File: config.mk
export PLATFORM = ihp-sg13g2
export DESIGN_NAME = sseg_spi_rx_flat
export DESIGN_NICKNAME = d
export VERILOG_FILES = /design/src/rtl/sseg_spi_rx_pkg.sv /design/src/rtl/sseg_spi_rx_if.sv /design/src/rtl/sseg_spi_rx_sync_edge.sv /design/src/rtl/sseg_spi_rx.sv /design/src/flat_wrapper.sv
export SDC_FILE = /design/constraint.sdc
export NUM_CORES = 1
export LEC_CHECK = 0
export BUFFER_PORTS_ARGS = -buffer_cell sg13g2_buf_2
export CAP_MARGIN = 20
export CORE_AREA = 25 25 153 156
export DETAILED_ROUTE_END_ITERATION = 10
export DIE_AREA = 0 0 178 181
export MAX_ROUTING_LAYER = Metal4
export PLACE_DENSITY = 0.79
export SKIP_CTS_REPAIR_TIMING = 1
export SYNTH_ARGS = -nofsm -noshare
export SYNTH_HDL_FRONTEND = slang
export SYNTH_SLANG_ARGS = --single-unit
File: constraint.sdc
create_clock -name clk -period 2.75 [get_ports clk]
set_input_delay 0.4125 -clock clk [delete_from_list [all_inputs] [get_ports clk]]
set_output_delay 0.4125 -clock clk [all_outputs]
set_load 0.05 [all_outputs]
File: src/rtl/sseg_spi_rx_pkg.sv
// Shared constants for the seven-segment serial receiver: frame addresses,
// register reset values and the synchronizer lane indices.
package sseg_pkg;

    localparam int FRAME_W = 16;
    localparam int BCNT_W  = 5;

    typedef logic [3:0] addr_t;

    localparam addr_t ADDR_NOOP   = 4'h0;
    localparam addr_t ADDR_DIG0   = 4'h1;
    localparam addr_t ADDR_DIG1   = 4'h2;
    localparam addr_t ADDR_DIG2   = 4'h3;
    localparam addr_t ADDR_DIG3   = 4'h4;
    localparam addr_t ADDR_DIG4   = 4'h5;
    localparam addr_t ADDR_DIG5   = 4'h6;
    localparam addr_t ADDR_DIG6   = 4'h7;
    localparam addr_t ADDR_DIG7   = 4'h8;
    localparam addr_t ADDR_DECODE = 4'h9;
    localparam addr_t ADDR_INTENS = 4'hA;
    localparam addr_t ADDR_SCAN   = 4'hB;
    localparam addr_t ADDR_SHDN   = 4'hC;
    localparam addr_t ADDR_TEST   = 4'hF;

    typedef enum logic [1:0] {
        SYNC_SDI  = 2'd0,
        SYNC_SCLK = 2'd1,
        SYNC_LOAD = 2'd2
    } sync_idx_e;

    typedef struct packed {
        logic [7:0] decode_mode;
        logic [3:0] intensity;
        logic [2:0] scan_limit;
        logic       shutdown_n;
        logic       disp_test;
    } ctrl_t;

    localparam logic [7:0] RST_DIGIT = 8'h00;
    // Display comes out of reset in shutdown.
    localparam ctrl_t CTRL_RST = '{
        decode_mode: 8'h00,
        intensity:   4'h0,
        scan_limit:  3'h0,
        shutdown_n:  1'b0,
        disp_test:   1'b0
    };

endpackage

File: src/rtl/sseg_spi_rx_if.sv
// Display link bundle: 3-wire serial inputs plus the decoded register image.
interface sseg_spi_rx_if #(
    parameter int DIGITS = 8
);
    logic                  sclk;
    logic                  load;
    logic                  sdi;
    logic [8*DIGITS-1:0]   seg;
    logic [7:0]            decode_mode;
    logic [3:0]            intensity;
    logic [2:0]            scan_limit;
    logic                  shutdown_n;
    logic                  disp_test;
    logic                  frame_valid;
    logic                  frame_err;

    modport master (
        output sclk, load, sdi,
        input  seg, decode_mode, intensity, scan_limit, shutdown_n,
               disp_test, frame_valid, frame_err
    );

    modport slave (
        input  sclk, load, sdi,
        output seg, decode_mode, intensity, scan_limit, shutdown_n,
               disp_test, frame_valid, frame_err
    );
endinterface

File: src/rtl/sseg_spi_rx_sync_edge.sv
// Two-flop synchronizer plus delay flop; level and edge outputs are registered
// together so they stay cycle-aligned with each other.
module sync_edge (
    input  logic clk,
    input  logic rst,
    input  logic d_i,
    output logic lvl_o,
    output logic rise_o,
    output logic fall_o
);
    logic [1:0] sync_q;
    logic       dly_q;
    logic       rise_q;
    logic       fall_q;

    always_ff @(posedge clk or posedge rst) begin
        if (rst) begin
            sync_q <= 2'b00;
            dly_q  <= 1'b0;
            rise_q <= 1'b0;
            fall_q <= 1'b0;
        end else begin
            sync_q <= {sync_q[0], d_i};
            dly_q  <= sync_q[1];
            rise_q <= sync_q[1] & ~dly_q;
            fall_q <= ~sync_q[1] & dly_q;
        end
    end

    assign lvl_o  = dly_q;
    assign rise_o = rise_q;
    assign fall_o = fall_q;
endmodule

File: src/rtl/sseg_spi_rx.sv
// Seven-segment serial link receiver: oversamples sclk/load/sdi, shifts frames
// MSB-first, decodes on load rise. Optional length check: SSEG_RX_LEN_CHECK_EN.
module sseg_spi_rx
    import sseg_pkg::*;
#(
    parameter int FRAME_W = 16,
    parameter int DIGITS  = 8
) (
    input  logic         clk,
    input  logic         rst,
    sseg_spi_rx_if.slave bus
);
    logic [2:0] pin_w;
    logic [2:0] lvl_w;
    logic [2:0] rise_w;
    logic [2:0] fall_w;

    assign pin_w[SYNC_SDI]  = bus.sdi;
    assign pin_w[SYNC_SCLK] = bus.sclk;
    assign pin_w[SYNC_LOAD] = bus.load;

    genvar gi;
    generate
        for (gi = 0; gi < 3; gi++) begin : g_sync
            sync_edge u_sync (
                .clk    (clk),
                .rst    (rst),
                .d_i    (pin_w[gi]),
                .lvl_o  (lvl_w[gi]),
                .rise_o (rise_w[gi]),
                .fall_o (fall_w[gi])
            );
        end
    endgenerate

    // load level is already high in the commit cycle, so a coincident sclk
    // rise is dropped and the commit sees the pre-edge shift register.
    logic shift_en_w;
    logic commit_w;
    logic accept_w;
    assign shift_en_w = rise_w[SYNC_SCLK] & ~lvl_w[SYNC_LOAD];
    assign commit_w   = rise_w[SYNC_LOAD];

    logic [FRAME_W-1:0] sr_q, sr_d;
    ctrl_t              ctrl_q, ctrl_d;
    logic               fv_q, fv_d;
    addr_t              addr_w;
    logic [7:0]         data_w;

    assign addr_w = sr_q[11:8];
    assign data_w = sr_q[7:0];

`ifdef SSEG_RX_LEN_CHECK_EN
    logic [BCNT_W-1:0] bcnt_q, bcnt_d;
    logic              fe_q, fe_d;

    always_comb begin
        bcnt_d = bcnt_q;
        if (fall_w[SYNC_LOAD]) begin
            bcnt_d = '0;
        end else if (shift_en_w && (bcnt_q != '1)) begin
            bcnt_d = bcnt_q + 1'b1;
        end
    end

    assign accept_w = commit_w && (bcnt_q == BCNT_W'(FRAME_W));
    assign fe_d     = commit_w && !accept_w;

    always_ff @(posedge clk or posedge rst) begin
        if (rst) begin
            bcnt_q <= '0;
            fe_q   <= 1'b0;
        end else begin
            bcnt_q <= bcnt_d;
            fe_q   <= fe_d;
        end
    end

    assign bus.frame_err = fe_q;

    logic unused_w;
    assign unused_w = ^{lvl_w[SYNC_SCLK], fall_w[SYNC_SCLK], rise_w[SYNC_SDI],
                        fall_w[SYNC_SDI], sr_q[FRAME_W-1]};
`else
    assign accept_w      = commit_w;
    assign bus.frame_err = 1'b0;

    logic unused_w;
    assign unused_w = ^{lvl_w[SYNC_SCLK], fall_w[SYNC_SCLK], rise_w[SYNC_SDI],
                        fall_w[SYNC_SDI], fall_w[SYNC_LOAD], sr_q[FRAME_W-1]};
`endif

    always_comb begin
        sr_d   = sr_q;
        ctrl_d = ctrl_q;
        fv_d   = accept_w;
        if (shift_en_w) begin
            sr_d = {sr_q[FRAME_W-2:0], lvl_w[SYNC_SDI]};
        end
        if (accept_w) begin
            case (addr_w)
                ADDR_DECODE: ctrl_d.decode_mode = data_w;
                ADDR_INTENS: ctrl_d.intensity   = data_w[3:0];
                ADDR_SCAN:   ctrl_d.scan_limit  = data_w[2:0];
                ADDR_SHDN:   ctrl_d.shutdown_n  = data_w[0];
                ADDR_TEST:   ctrl_d.disp_test   = data_w[0];
                default:     ;
            endcase
        end
    end

    always_ff @(posedge clk or posedge rst) begin
        if (rst) begin
            sr_q   <= '0;
            ctrl_q <= CTRL_RST;
            fv_q   <= 1'b0;
        end else begin
            sr_q   <= sr_d;
            ctrl_q <= ctrl_d;
            fv_q   <= fv_d;
        end
    end

    generate
        for (gi = 0; gi < DIGITS; gi++) begin : g_digit
            logic [7:0] dig_q, dig_d;
            assign dig_d = (accept_w && (addr_w == addr_t'(int'(ADDR_DIG0) + gi)))
                         ? data_w : dig_q;
            always_ff @(posedge clk or posedge rst) begin
                if (rst) begin
                    dig_q <= RST_DIGIT;
                end else begin
                    dig_q <= dig_d;
                end
            end
            assign bus.seg[8*gi +: 8] = dig_q;
        end
    endgenerate

    assign bus.decode_mode = ctrl_q.decode_mode;
    assign bus.intensity   = ctrl_q.intensity;
    assign bus.scan_limit  = ctrl_q.scan_limit;
    assign bus.shutdown_n  = ctrl_q.shutdown_n;
    assign bus.disp_test   = ctrl_q.disp_test;
    assign bus.frame_valid = fv_q;
endmodule
File: src/flat_wrapper.sv
// flat-port wrapper written by rule: the top's interface ports become plain ports
module sseg_spi_rx_flat import sseg_pkg::*;
#(
    parameter int FRAME_W = 16,
    parameter int DIGITS  = 8
)
  (clk, rst, bus_sclk, bus_load, bus_sdi, bus_seg, bus_decode_mode, bus_intensity, bus_scan_limit, bus_shutdown_n, bus_disp_test, bus_frame_valid, bus_frame_err);
  sseg_spi_rx_if #(.DIGITS(DIGITS)) bus_i ();
  input  logic clk;
  input  logic rst;
  input wire logic [$bits(bus_i.sclk)-1:0] bus_sclk;
  input wire logic [$bits(bus_i.load)-1:0] bus_load;
  input wire logic [$bits(bus_i.sdi)-1:0] bus_sdi;
  output wire logic [$bits(bus_i.seg)-1:0] bus_seg;
  output wire logic [$bits(bus_i.decode_mode)-1:0] bus_decode_mode;
  output wire logic [$bits(bus_i.intensity)-1:0] bus_intensity;
  output wire logic [$bits(bus_i.scan_limit)-1:0] bus_scan_limit;
  output wire logic [$bits(bus_i.shutdown_n)-1:0] bus_shutdown_n;
  output wire logic [$bits(bus_i.disp_test)-1:0] bus_disp_test;
  output wire logic [$bits(bus_i.frame_valid)-1:0] bus_frame_valid;
  output wire logic [$bits(bus_i.frame_err)-1:0] bus_frame_err;
  assign bus_i.sclk = bus_sclk;
  assign bus_i.load = bus_load;
  assign bus_i.sdi = bus_sdi;
  assign bus_seg = bus_i.seg;
  assign bus_decode_mode = bus_i.decode_mode;
  assign bus_intensity = bus_i.intensity;
  assign bus_scan_limit = bus_i.scan_limit;
  assign bus_shutdown_n = bus_i.shutdown_n;
  assign bus_disp_test = bus_i.disp_test;
  assign bus_frame_valid = bus_i.frame_valid;
  assign bus_frame_err = bus_i.frame_err;
  sseg_spi_rx #(.FRAME_W(FRAME_W), .DIGITS(DIGITS)) u_core (.clk(clk), .rst(rst), .bus(bus_i));
endmodule
File: ihp-sg13g2_excerpts/config.mk
# Some lines of ihp-sg13g2/config.mk
# The design's config.mk overrides what is set with ?=.
export DONT_USE_CELLS += \
sg13g2_lgcp_1 \
sg13g2_sighold \
sg13g2_slgcp_1 \
sg13g2_dfrbp_2
export IO_PLACER_V ?= Metal2
export IO_PLACER_H ?= Metal3
export MIN_ROUTING_LAYER    ?= Metal2
export MAX_ROUTING_LAYER    ?= Metal5
File: ihp-sg13g2_excerpts/tech.lef
# Some lines of ihp-sg13g2/lef/sg13g2_tech.lef
LAYER Metal2
  TYPE ROUTING ;
  DIRECTION VERTICAL ;
  PITCH 0.48 ;
  WIDTH 0.20 ;
END Metal2
LAYER Metal3
  TYPE ROUTING ;
  DIRECTION HORIZONTAL ;
  PITCH 0.42 ;
  WIDTH 0.20 ;
END Metal3
LAYER Metal4
  TYPE ROUTING ;
  DIRECTION VERTICAL ;
  PITCH 0.48 ;
  WIDTH 0.20 ;
END Metal4
LAYER Metal5
  TYPE ROUTING ;
  DIRECTION HORIZONTAL ;
  PITCH 0.42 ;
  WIDTH 0.20 ;
END Metal5
# Some lines of ihp-sg13g2/lef/sg13g2_stdcell.lef
SITE CoreSite
  CLASS CORE ;
  SIZE 0.48 BY 3.78 ;
END CoreSite
File: ihp-sg13g2_excerpts/setRC.tcl
# Some lines of ihp-sg13g2/setRC.tcl
# Resistance in kohm and capacitance in pF, per um of wire. Final timing uses extracted values instead.
set_layer_rc -layer Metal2 -resistance 2.53519E-03 -capacitance 1.69121E-04
set_layer_rc -layer Metal3 -resistance 1.54329E-03 -capacitance 1.82832E-04
set_layer_rc -layer Metal4 -resistance 6.31424E-04 -capacitance 1.66454E-04
set_layer_rc -layer Metal5 -resistance 6.84051E-04 -capacitance 8.57431E-05
set_wire_rc -signal -resistance 2.07259E-03 -capacitance 1.73072E-04
set_wire_rc -clock -resistance 2.48603E-03 -capacitance 1.44812E-04
File: ihp-sg13g2_excerpts/cells.lib
/* An excerpt, not the whole library; the values are those that the flow read. It holds, for a
   selection of cell families, the type with the most total area after synthesis of the first run.
   It also covers part of the worst setup path after synthesis of the first run. Delay tables are
   given for some arcs of that path, cut to the rows and columns near its slews and loads. Where
   several tables fit an arc's edges, the slowest sets its delay; tables that set no delay on this
   path are left out. The other tables are samples, cut to their first index points. Other cells,
   attributes and tables are omitted. */
/* ihp-sg13g2/lib/sg13g2_stdcell_typ_1p20V_25C.lib */
library (sg13g2_stdcell_typ_1p20V_25C) {
  delay_model : table_lookup;
  capacitive_load_unit (1,pf);
  leakage_power_unit : "1pW";
  time_unit : "1ns";
  voltage_unit : "1V";
  nom_temperature : 25;
  nom_voltage : 1.2;
  operating_conditions (sg13g2_stdcell_typ_1p20V_25C) {
    process : 1;
    temperature : 25;
    voltage : 1.2;
  }
  power_lut_template (POWER_7x7ds1) {
    variable_1 : input_transition_time;
    variable_2 : total_output_net_capacitance;
  }
  lu_table_template (TIMING_DELAY_7x7ds1) {
    variable_1 : input_net_transition;
    variable_2 : total_output_net_capacitance;
  }
  power_lut_template (passive_POWER_7x1ds1) {
    variable_1 : input_transition_time;
  }
  cell (sg13g2_buf_1) {
    area : 7.2576;
    cell_leakage_power : 110.317;
    pin (X) {
      direction : "output";
      function : "A";
    }
    pin (A) {
      direction : "input";
      capacitance : 0.00226339;
    }
  }
  cell (sg13g2_buf_16) {
    area : 45.36;
    pin (X) {
      direction : "output";
      function : "A";
      timing () {
        related_pin : "A";
        timing_sense : positive_unate;
        timing_type : combinational;
        cell_fall (TIMING_DELAY_7x7ds1) {
          index_1 ("0.0186, 0.0966");
          index_2 ("0.001, 0.3744");
          values ( \
            "0.0631229, 0.12956", \
            "0.100157, 0.167888" \
          );
        }
      }
    }
    pin (A) {
      direction : "input";
      capacitance : 0.0170499;
    }
  }
  cell (sg13g2_dfrbpq_1) {
    area : 48.9888;
    cell_leakage_power : 510.516;
    pin (Q) {
      direction : "output";
      function : "IQ";
      timing () {
        related_pin : "CLK";
        timing_sense : non_unate;
        timing_type : rising_edge;
        cell_fall (TIMING_DELAY_7x7ds1) {
          index_1 ("0.0186, 0.0966");
          index_2 ("0.001, 0.0234");
          values ( \
            "0.154285, 0.209118", \
            "0.191894, 0.246853" \
          );
        }
      }
    }
    pin (CLK) {
      direction : "input";
      capacitance : 0.00276968;
      internal_power () {
        rise_power (passive_POWER_7x1ds1) {
          index_1 ("0.0186, 0.0966, 0.174");
          values ( \
            "0.0110468, 0.0106605, 0.0106869" \
          );
        }
      }
    }
    pin (D) {
      direction : "input";
      capacitance : 0.00141962;
    }
    pin (RESET_B) {
      direction : "input";
      capacitance : 0.00508666;
    }
    ff (IQ,IQN) {
      clear : "RESET_B'";
      clocked_on : "CLK";
      next_state : "D";
    }
  }
  cell (sg13g2_mux2_1) {
    area : 18.144;
    cell_leakage_power : 246.339;
    pin (X) {
      direction : "output";
      function : "(!S*A0)+(S*A1)";
      timing () {
        related_pin : "S";
        timing_sense : negative_unate;
        timing_type : combinational;
        when : "(A0 * !A1)";
        cell_fall (TIMING_DELAY_7x7ds1) {
          index_1 ("0.0966, 0.174, 0.3294, 0.6408");
          index_2 ("0.001, 0.0234");
          values ( \
            "0.171992, 0.237997", \
            "0.193266, 0.259153", \
            "0.223782, 0.289763", \
            "0.268417, 0.334422" \
          );
        }
      }
      internal_power () {
        related_pin : "S";
        rise_power (POWER_7x7ds1) {
          index_1 ("0.0186, 0.0966, 0.174");
          index_2 ("0.001, 0.0234, 0.039");
          values ( \
            "0.00907677, 0.00945737, 0.00948487", \
            "0.00898543, 0.00934673, 0.00940513", \
            "0.00895423, 0.00924473, 0.00930633" \
          );
        }
      }
    }
    pin (A0) {
      direction : "input";
      capacitance : 0.00278055;
    }
    pin (A1) {
      direction : "input";
      capacitance : 0.00288461;
    }
    pin (S) {
      direction : "input";
      capacitance : 0.00505031;
    }
  }
  cell (sg13g2_nand3b_1) {
    area : 12.7008;
    pin (Y) {
      direction : "output";
      function : "!(!A_N*B*C)";
      timing () {
        related_pin : "A_N";
        timing_sense : positive_unate;
        timing_type : combinational;
        cell_fall (TIMING_DELAY_7x7ds1) {
          index_1 ("0.0186, 0.0966, 0.174");
          index_2 ("0.001, 0.0234");
          values ( \
            "0.0761481, 0.214057", \
            "0.107709, 0.245637", \
            "0.127132, 0.265134" \
          );
        }
      }
    }
    pin (A_N) {
      direction : "input";
      capacitance : 0.00222256;
    }
    pin (B) {
      direction : "input";
      capacitance : 0.00297309;
    }
    pin (C) {
      direction : "input";
      capacitance : 0.00298984;
    }
  }
  cell (sg13g2_nor3_2) {
    area : 16.3296;
    cell_leakage_power : 185.71;
    pin (Y) {
      direction : "output";
      function : "!(A+B+C)";
      timing () {
        related_pin : "C";
        timing_sense : negative_unate;
        timing_type : combinational;
        cell_rise (TIMING_DELAY_7x7ds1) {
          index_1 ("0.0966, 0.174, 0.3294");
          index_2 ("0.001, 0.0468");
          values ( \
            "0.0695274, 0.282839", \
            "0.0837911, 0.313448", \
            "0.103388, 0.372808" \
          );
        }
      }
    }
    pin (A) {
      direction : "input";
      capacitance : 0.00575969;
    }
    pin (B) {
      direction : "input";
      capacitance : 0.0057518;
    }
    pin (C) {
      direction : "input";
      capacitance : 0.00557185;
    }
  }
}
Cells and area after synthesis of the first run, for the excerpt's cell types.
Cells by type: dfrbpq_1 (count 105, total area 5143.8 um2); mux2_1 (count 91, total area 1651.1 um2); nor3_2 (count 5, total area 81.6 um2); buf_1 (count 11, total area 79.8 um2); buf_16 (count 1, total area 45.4 um2); nand3b_1 (count 2, total area 25.4 um2); other types (11) (count 22, total area 215.9 um2); all cells (count 237, total area 7243.1 um2).

Worst setup path after synthesis of the first run, arc by arc. OpenSTA, ideal clock, no wires.

Path type: reg-to-reg. Clock arrival at the launching flip-flop: 0.0000 ns.

Arcs: dfrbpq_1 (timing arc CLK -> Q, edges rise -> fall, input slew 0.0000 ns, fanout 1, load 0.0168 pF, arc delay 0.1839 ns); buf_16 (timing arc A -> X, edges fall -> fall, input slew 0.0597 ns, fanout 8, load 0.0310 pF, arc delay 0.0880 ns); nand3b_1 (timing arc A_N -> Y, edges fall -> fall, input slew 0.0232 ns, fanout 4, load 0.0172 pF, arc delay 0.1775 ns); nor3_2 (timing arc C -> Y, edges fall -> rise, input slew 0.1671 ns, fanout 8, load 0.0408 pF, arc delay 0.2807 ns); mux2_1 (timing arc S -> X, edges rise -> fall, input slew 0.2928 ns, fanout 1, load 0.0014 pF, arc delay 0.2179 ns).

Data arrival time: 0.9479 ns. Data required time: 2.6266 ns. Slack: 1.6787 ns.

==> run summary, run 1 <==
Netlist cell types -> 17
Slew Viols, Final -> 0
crit-path cells -> nand3b_1, nor3_2, mux2_1
Metal3 wire len -> 6180 um
drt pass-1 iters -> 4
endpoints failing setup -> 0
# clock sinks -> 105
crit-path max cell delay -> 0.40 ns
IO Port Bufs -> 86
Synth top area share -> 71.0%
tap cells -> 0
H-tree depth -> 4
grt total ovfl -> 0
CP arrival -> 1.55 ns
Ys Warns -> 1
Final HPWL DP -> 9910 um
diode count -> 0
final worst clock skew -> 0.00537 ns
crit path kind -> flip-flop to flip-flop
Hold WC Path Type -> input pin to flip-flop
headroom to the max-slew limit -> 82.0%
Design Area, Final -> 8500 um^2
syn_nets -> 242
status -> complete, but fails checks
CP max FO -> 8
Slowest cell on crit path -> nor3_2
Die W -> 178 um
main area contributors after synthesis -> dfrbpq_1 (71%), mux2_1 (23%), nor3_2 (1.1%)
full die area -> 32200 um^2
Die Ht -> 181 um
PwrDens -> 392 nW/um^2
actual slew at the worst max-slew pin -> 0.451 ns
Layout Nets -> 359
cell taking the most area after synthesis -> dfrbpq_1
via count -> 2170
share of post-route cells with drive strength above 1 -> 31.8%
Synth Instances -> 237
synthesized flop and latch total -> 105
Peak supply drop -> 0.00297 V
Iteration-0 DRC Markers -> 118
Routed wire per std cell -> 36.2 um
Metal2 wire length -> 6790 um
antenna viol nets, final -> 0
starting density of the core -> 44.3%
RSZ-0062 raised after global routing -> false
failing checks -> fanout limit
gr usage total -> 7.70%
worst-skew pair later-pin latency -> 0.34 ns
max-fanout violation count -> 1
Core Region -> 16300 um^2
number of global-route vias before repair -> 2424
Via density -> 6.04
initial antenna violation count -> 0
total wire length -> 13000 um
Rows -> 34
clock buffer depth -> 2
Util after Layout -> 52.0%
IO Pins -> 88
total CTS buffers -> 17
Synth Area per Inst -> 30.6 um^2
Syn-to-layout area delta -> 17.3%
first-pass GRT wire length -> 19200 um
leak pwr -> 0.554 uW
Metal4 wire length -> 27 um
part of the cycle the worst path needs -> 48.0%
setup TNS -> 0 ns
sequential area share after synthesis -> 71.0%
clk root buf -> buf_4
final hold violations -> 0
clock-pin transition on the worst setup and hold timing paths -> 0.04 ns
Critical Path Source Type -> flip-flop
placed cell area -> 8070 um^2
routability cong. -> 0.663
critical path endpoint category -> flip-flop
CP required -> 2.97 ns
fmax -> 757 MHz
clock period minus worst slack -> 1.32 ns
largest net degree at the start of global routing -> 17
max cap viols -> 0
Post-Synthesis Cell Area -> 7240 um^2
CTS tree -> built
DRC Markers -> 0
## metrics by stage
| step | setup slack, ns | cells | hold WS, ns | power (uW) |
|---|---|---|---|---|
| 6_report | 1.43 | 359 | 0.158 | 3330 |
| 5_1_grt | 1.31 | 359 | 0.112 | 3440 |
| 4_1_cts | 1.41 | 359 | 0.142 | 3360 |
| 3_5_place_dp | 1.32 | 335 | 0.184 | 2560 |
| 3_3_place_gp | 1.38 | 335 | 0.185 | 2550 |
| 2_1_floorplan | 0.324 | 237 | 0.184 | 2460 |
## flip-flops by register name, indices dropped and copies added (netlist names)
name	cells
u_core.bus.scan_limit	3
u_core.g_digit.dig_q	64
u_core.bus.frame_valid	1
u_core.sr_q	12
u_core.g_sync.u_sync.rise_o	2
u_core.g_sync.u_sync.sync_q	6
u_core.bus.decode_mode	8
u_core.g_sync.u_sync.lvl_o	3
u_core.bus.shutdown_n	1
u_core.bus.disp_test	1
u_core.bus.intensity	4
## area by class of cell
cell class | instances | area (um^2)
fill | 835 | 7850
sequential | 105 | 5140
multi-input combinational | 116 | 1940
timing repair buffer | 112 | 969
clock buffer | 17 | 392
clock inverter | 7 | 38.1
tie | 1 | 7.26
inverter | 1 | 5.44
## cell usage after synthesis
master / n
dfrbpq_1: 105
mux2_1: 91
buf_1: 11
nor3_2: 5
nand2b_1: 4
nor2_2: 4
nor2_1: 3
buf_2: 2
mux2_2: 2
nand3b_1: 2
nor2b_1: 2
buf_16: 1
inv_1: 1
nand2_1: 1
nand3_1: 1
nor3_1: 1
tielo: 1
## layer usage
layer   part of all wire, %  vias to the layer above  GRT usage (%)
Metal1                    -                     1147              -
Metal2                   52                     1015           13.1
Metal3                   48                        8           9.55
Metal4                 0.21                        0              0
Metal5                    0                        -              -
## worst max-delay path: cells and delay by family, from the launching register on
kind             cells  cell delay, ns
and+or+nand+nor      2            0.68
DFF                  1            0.28
muxes                1            0.24
## kinds of logic after synthesis
group | Yosys count | synth area share (%)
simple gates | 23 | 3.48
flops | 105 | 71.0
mux | 93 | 23.3
buf+inv | 15 | 2.05
other cells | 1 | 0.100
## worst paths after layout
check                                                  startpoint                                 to  slack, ns  cells past startpoint
worst max-delay path                              u_core.sr_q[10]         u_core.g_digit[3].dig_q[5]       1.43                      3
min in group asynchronous                                     rst         u_core.g_digit[7].dig_q[5]       0.37                      2
max in group asynchronous                                     rst         u_core.g_digit[5].dig_q[2]       1.67                      5
worst min-delay path                                     bus_load  u_core.g_sync[2].u_sync.sync_q[0]       0.16                      1
worst min register to register  u_core.g_sync[1].u_sync.sync_q[0]  u_core.g_sync[1].u_sync.sync_q[1]       0.19                      0
worst max register to register                    u_core.sr_q[10]         u_core.g_digit[3].dig_q[5]       1.43                      3
## cell usage in the layout (no fill, tap or decap)
master / count
buf_1: 26
buf_2: 86
buf_4: 1
buf_8: 16
dfrbpq_1: 105
inv_1: 8
mux2_1: 91
mux2_2: 2
nand2_1: 1
nand2b_1: 4
nand3_1: 1
nand3b_1: 2
nor2_1: 3
nor2_2: 4
nor2b_1: 2
nor3_1: 1
nor3_2: 5
tielo: 1
## report_power, final
part | internal, uW | switching, uW
clock | 447 | 354
sequential | 2190 | 70.0
combinational | 91.0 | 175
Note: power is estimated with default switching activity, not from simulation.
==> run 2: changes to the inputs <==
- clock period: 2.75 -> 1.4 ns (I/O delays scaled with it)
==> run summary, run 2 (synthesis gave the netlist of run 1 again) <==
status -> complete, but fails checks
failing checks -> fanout limit
# clock sinks -> 105 (unchanged)
Via density -> 5.90 (-2.5%)
largest net degree at the start of global routing -> 17 (unchanged)
Reg area -> 5140 um^2 (unchanged)
commonest non-fill, non-tap cell in the layout -> dfrbpq_1
first-pass GRT wire length -> 19700 um (+2.7%)
endpoints failing setup -> 0 (unchanged)
Rows -> 34 (unchanged)
crit path kind -> flip-flop to flip-flop
H-tree depth -> 4 (unchanged)
gr usage total -> 7.81% (+0.11 points)
RSZ-0062 raised after global routing -> false
Die Ht -> 181 um (unchanged)
drt pass-1 iters -> 4 (unchanged)
Die W -> 178 um (unchanged)
part of the cycle the worst path needs -> 87.0% (+39 points)
CP required -> 1.62 ns (-1.35 ns)
Fin Hold WS -> 0.112 ns (-0.0455 ns)
Hold WC Path Type -> input pin to asynchronous set/reset pin
placed cell area -> 8190 um^2 (+1.5%)
Largest register FFs -> 64 (unchanged)
Core Region -> 16300 um^2 (unchanged)
clock period minus worst slack -> 1.22 ns (-0.102 ns)
IO Port Bufs -> 86 (unchanged)
max-fanout violation count -> 1 (unchanged)
DRC Markers -> 0 (unchanged)
max cap viols -> 0 (unchanged)
antenna viol nets, final -> 0 (unchanged)
leak pwr -> 0.542 uW (-2.1%)
Peak supply drop -> 0.0105 V (+250%)
part of the power in the clock network -> 23.9% (-0.2 points)
full die area -> 32200 um^2 (unchanged)
Iteration-0 DRC Markers -> 98 (-17%)
reg2reg path depth -> 4 (+1)
IO Pins -> 88 (unchanged)
share of post-route cells with drive strength above 1 -> 33.2% (+1.4 points)
CP max FO -> 8 (unchanged)
clock buffer depth -> 2 (unchanged)
Filler Cell Count -> 842 (+0.84%)
RR Endpoint -> u_core.g_digit[3].dig_q[1]
Slew Viols, Final -> 0 (unchanged)
tap cells -> 0 (unchanged)
PwrDens -> 754 nW/um^2 (+93%)
setup TNS -> 0 ns (unchanged)
starting density of the core -> 44.3% (unchanged)
DP Cell Count -> 347 (+3.6%)
final hold violations -> 0 (unchanged)
CTS tree -> built
Final HPWL DP -> 9930 um (+0.17%)
CP arrival -> 1.44 ns (-0.11 ns)
clk root buf -> buf_4
commonest non-fill, non-tap cells in the layout -> dfrbpq_1 (105), buf_2 (94), mux2_1 (91), buf_1 (29), buf_8 (17)
total CTS buffers -> 17 (unchanged)
switching power -> 1170 uW (+95%)
headroom to the max-slew limit -> 89.3% (+7.3 points)
fmax -> 821 MHz (+8.4%)
initial antenna violation count -> 0 (unchanged)
Critical Path Source Type -> flip-flop
number of global-route vias before repair -> 2550 (+5.2%)
final worst clock skew -> 0.00326 ns (-0.00211 ns)
grt total ovfl -> 0 (unchanged)
Syn-to-layout area delta -> 19.7%
actual slew at the worst max-slew pin -> 0.268 ns (-0.183 ns)
area of the multi-input gates -> 1940 um^2 (unchanged)
flop2flop setup slack -> 0.18 ns (-1.25 ns)
Reg with most FFs -> u_core.g_digit.dig_q
diode count -> 0 (unchanged)
worst-skew pair later-pin latency -> 0.34 ns (about the same)
Logic pwr share -> 8.2% (+0.2 points)
Routed wire per std cell -> 34.8 um (-4.0%)
Layout Nets -> 374 (+4.2%)
Internal -> 5370 uW (+97%)
total wire length -> 13000 um (about the same)
fin cells -> 374 (+4.2%)
clock-pin transition on the worst setup and hold timing paths -> 0.04 ns (about the same)
via count -> 2205 (+1.6%)
critical path endpoint category -> flip-flop
switching portion of total power -> 17.9% (-0.14 points)
routability cong. -> 0.665 (+0.29%)
Design Area, Final -> 8670 um^2 (+2.0%)
launching point of the worst reg2reg path -> u_core.sr_q[10]
sequential share of power -> 67.9% (about the same)
-- run 2: changes by cell type in the layout (fill, tap and decap cells not counted), sizes merged --
| cell | change |
|---|---|
| dlygate4sd3 | +3 |
| buf | +12 |
-- run 2: metrics by stage --
stage          utilization, %  worst slack [ns]  power (uW)
2_1_floorplan               -            0.0633        4820
3_3_place_gp             50.1             0.244        5020
3_5_place_dp             50.1             0.172        5030
4_1_cts                  52.7             0.168        6590
5_1_grt                  53.0            0.0935        6770
6_report                 53.0             0.182        6540
-- run 2: layout make-up --
| type | instances | area share, % |
|---|---|---|
| Clock buffer | 17 | 4.52 |
| Clock inverter | 7 | 0.440 |
| Inverter | 1 | 0.0837 |
| Multi-Input combinational cell | 116 | 22.4 |
| Sequential cell | 105 | 59.3 |
| Tie cell | 1 | 0.0837 |
| Timing Repair Buffer | 127 | 13.1 |
-- run 2: routing by layer --
layer	routed length (um)	up-vias	GRT usage [%]
Metal2	6930	1018	13.6
Metal4	2	0	0.0138
Metal1	-	1185	-
Metal3	6070	2	9.38
Metal5	0	-	-
-- run 2: how the worst max path moves through the flow --
| stage | start | to | slack [ns] |
|---|---|---|---|
| finish | u_core.sr_q[10] | u_core.g_digit[3].dig_q[1] | 0.18 |
| global route | u_core.sr_q[10] | u_core.g_digit[3].dig_q[6] | 0.09 |
| CTS | u_core.sr_q[10] | u_core.g_digit[3].dig_q[6] | 0.17 |
| detailed placement | u_core.sr_q[10] | u_core.g_digit[3].dig_q[3] | 0.17 |
| global placement | u_core.sr_q[10] | u_core.g_digit[3].dig_q[7] | 0.24 |
| floorplan | rst | u_core.bus.decode_mode[0] | 0.06 |
-- run 2: worst max-delay path, stage by stage (launching register included) --
cell	delay (ns)
dfrbpq_1	0.28
nand3b_1	0.28
nor3_2	0.10
buf_1	0.23
mux2_1	0.21
-- run 2: power groups by stage --
| stage | Sequential (uW) | Clock (uW) | Combinational (uW) |
|---|---|---|---|
| after global routing | 4470 | 1710 | 587 |
| after detailed placement | 4490 | 0 | 540 |
| after CTS | 4450 | 1600 | 540 |
| after global placement | 4490 | 0 | 527 |
| after floorplan | 4520 | 0 | 310 |
| final | 4440 | 1560 | 535 |
==> run 3: changes to the inputs <==
- MAX_ROUTING_LAYER: Metal4 -> default
==> run summary, run 3 (synthesis gave the netlist of run 1 again) <==
# clock sinks -> 105 (unchanged)
grt total ovfl -> 0 (unchanged)
CP required -> 1.62 ns (about the same)
crit-path max cell delay -> 0.28 ns (about the same)
fmax -> 820 MHz (-0.12%)
flop2flop setup slack -> 0.18 ns (about the same)
CP arrival -> 1.44 ns (about the same)
crit path kind -> flip-flop to flip-flop
critical path endpoint category -> flip-flop
Via density -> 5.95 (+0.86%)
post-layout total power -> 6540 uW (about the same)
starting density of the core -> 44.3% (unchanged)
Final HPWL DP -> 9930 um (unchanged)
Rows -> 34 (unchanged)
worst-skew pair later-pin latency -> 0.33 ns (about the same)
H-tree depth -> 4 (unchanged)
largest net degree at the start of global routing -> 17 (unchanged)
DRC Markers -> 0 (unchanged)
commonest non-fill, non-tap cells in the layout -> dfrbpq_1 (105), buf_2 (94), mux2_1 (91), buf_1 (29), buf_8 (17)
number of global-route vias before repair -> 2543 (-0.27%)
antenna viol nets, final -> 0 (unchanged)
Slowest cell on crit path -> dfrbpq_1
Layout Nets -> 374 (unchanged)
final worst clock skew -> 0.00300 ns (-0.000257 ns)
part of the cycle the worst path needs -> 87.1% (+0.11 points)
Core Region -> 16300 um^2 (unchanged)
Routed wire per std cell -> 34.8 um (+0.18%)
Top Family by Delay on Critical Path -> simple AND/OR/NAND/NOR gates
Peak supply drop -> 0.0106 V (+0.37%)
total wire length -> 13000 um (+0.18%)
max-fanout violation count -> 1 (unchanged)
IO Pins -> 88 (unchanged)
endpoints failing setup -> 0 (unchanged)
crit-path cells -> nand3b_1, nor3_2, buf_1, mux2_1
Util after Layout -> 53.0% (unchanged)
Syn-to-layout area delta -> 19.7% (unchanged)
first-pass GRT wire length -> 19700 um (-0.11%)
routability cong. -> 0.535 (-19%)
Slew Viols, Final -> 0 (unchanged)
gr usage total -> 5.65% (-2.2 points)
Die Ht -> 181 um (unchanged)
drt pass-1 iters -> 3 (-1)
max cap viols -> 0 (unchanged)
clock buffer depth -> 2 (unchanged)
actual slew at the worst max-slew pin -> 0.266 ns (-0.00137 ns)
Iteration-0 DRC Markers -> 87 (-11%)
CP max FO -> 8 (unchanged)
IO Port Bufs -> 86 (unchanged)
PwrDens -> 755 nW/um^2 (about the same)
via count -> 2224 (+0.86%)
total CTS buffers -> 17 (unchanged)
tap cells -> 0 (unchanged)
clk root buf -> buf_4
clock-pin transition on the worst setup and hold timing paths -> 0.04 ns (about the same)
Reg with most FFs -> u_core.g_digit.dig_q
setup TNS -> 0 ns (unchanged)
RSZ-0062 raised after global routing -> false
headroom to the max-slew limit -> 89.4% (about the same)
full die area -> 32200 um^2 (unchanged)
CTS tree -> built
clock period minus worst slack -> 1.22 ns (+0.00151 ns)
Largest register FFs -> 64 (unchanged)
status -> complete, but fails checks
initial antenna violation count -> 0 (unchanged)
final hold violations -> 0 (unchanged)
share of post-route cells with drive strength above 1 -> 33.2% (unchanged)
CP bufs+invs -> 1 (unchanged)
leak pwr -> 0.542 uW (unchanged)
Hold WC Path Type -> input pin to asynchronous set/reset pin
Die W -> 178 um (unchanged)
Critical Path Source Type -> flip-flop
commonest non-fill, non-tap cell in the layout -> dfrbpq_1
diode count -> 0 (unchanged)
failing checks -> fanout limit
## run 3: power breakdown
group          internal (uW)  switching [uW]
clock                    877             683
combinational            187             350
sequential              4300             139
## run 3: cell type report
class                           count  area, um^2
Sequential cell                   105        5140
Tie cell                            1        7.26
Clock buffer                       17         392
Clock inverter                      7        38.1
Timing Repair Buffer              127        1140
Inverter                            1        7.26
Fill cell                         842        7680
Multi-Input combinational cell    116        1940
## run 3: path summary, 6_finish.rpt
kind,startpoint,endpoint,cells past startpoint
min,rst,u_core.bus.decode_mode[5],2
max reg2reg,u_core.sr_q[10],u_core.g_digit[3].dig_q[1],4
min in group clk,u_core.g_sync[1].u_sync.sync_q[0],u_core.g_sync[1].u_sync.sync_q[1],0
min reg2reg,u_core.g_sync[1].u_sync.sync_q[0],u_core.g_sync[1].u_sync.sync_q[1],0
max,u_core.sr_q[10],u_core.g_digit[3].dig_q[1],4
max in group asynchronous,rst,u_core.g_digit[5].dig_q[7],4
## run 3: per-layer routing
layer	wire, um	vias up	GRT usage, %
Metal3	6090	4	9.38
Metal2	6920	1037	13.6
Metal4	17	0	0.0138
Metal5	0	-	0
Metal1	-	1183	-
## run 3: per-stage QoR
step	worst slack (ns)	hold slack, ns	instances	instance area, um^2
after floorplan	0.0633	0.184	237	7240
after global placement	0.244	0.185	347	8190
after detailed placement	0.172	0.187	347	8190
after CTS	0.168	-0.0539	371	8620
after global routing	0.0935	0.0899	374	8670
final	0.180	0.113	374	8670
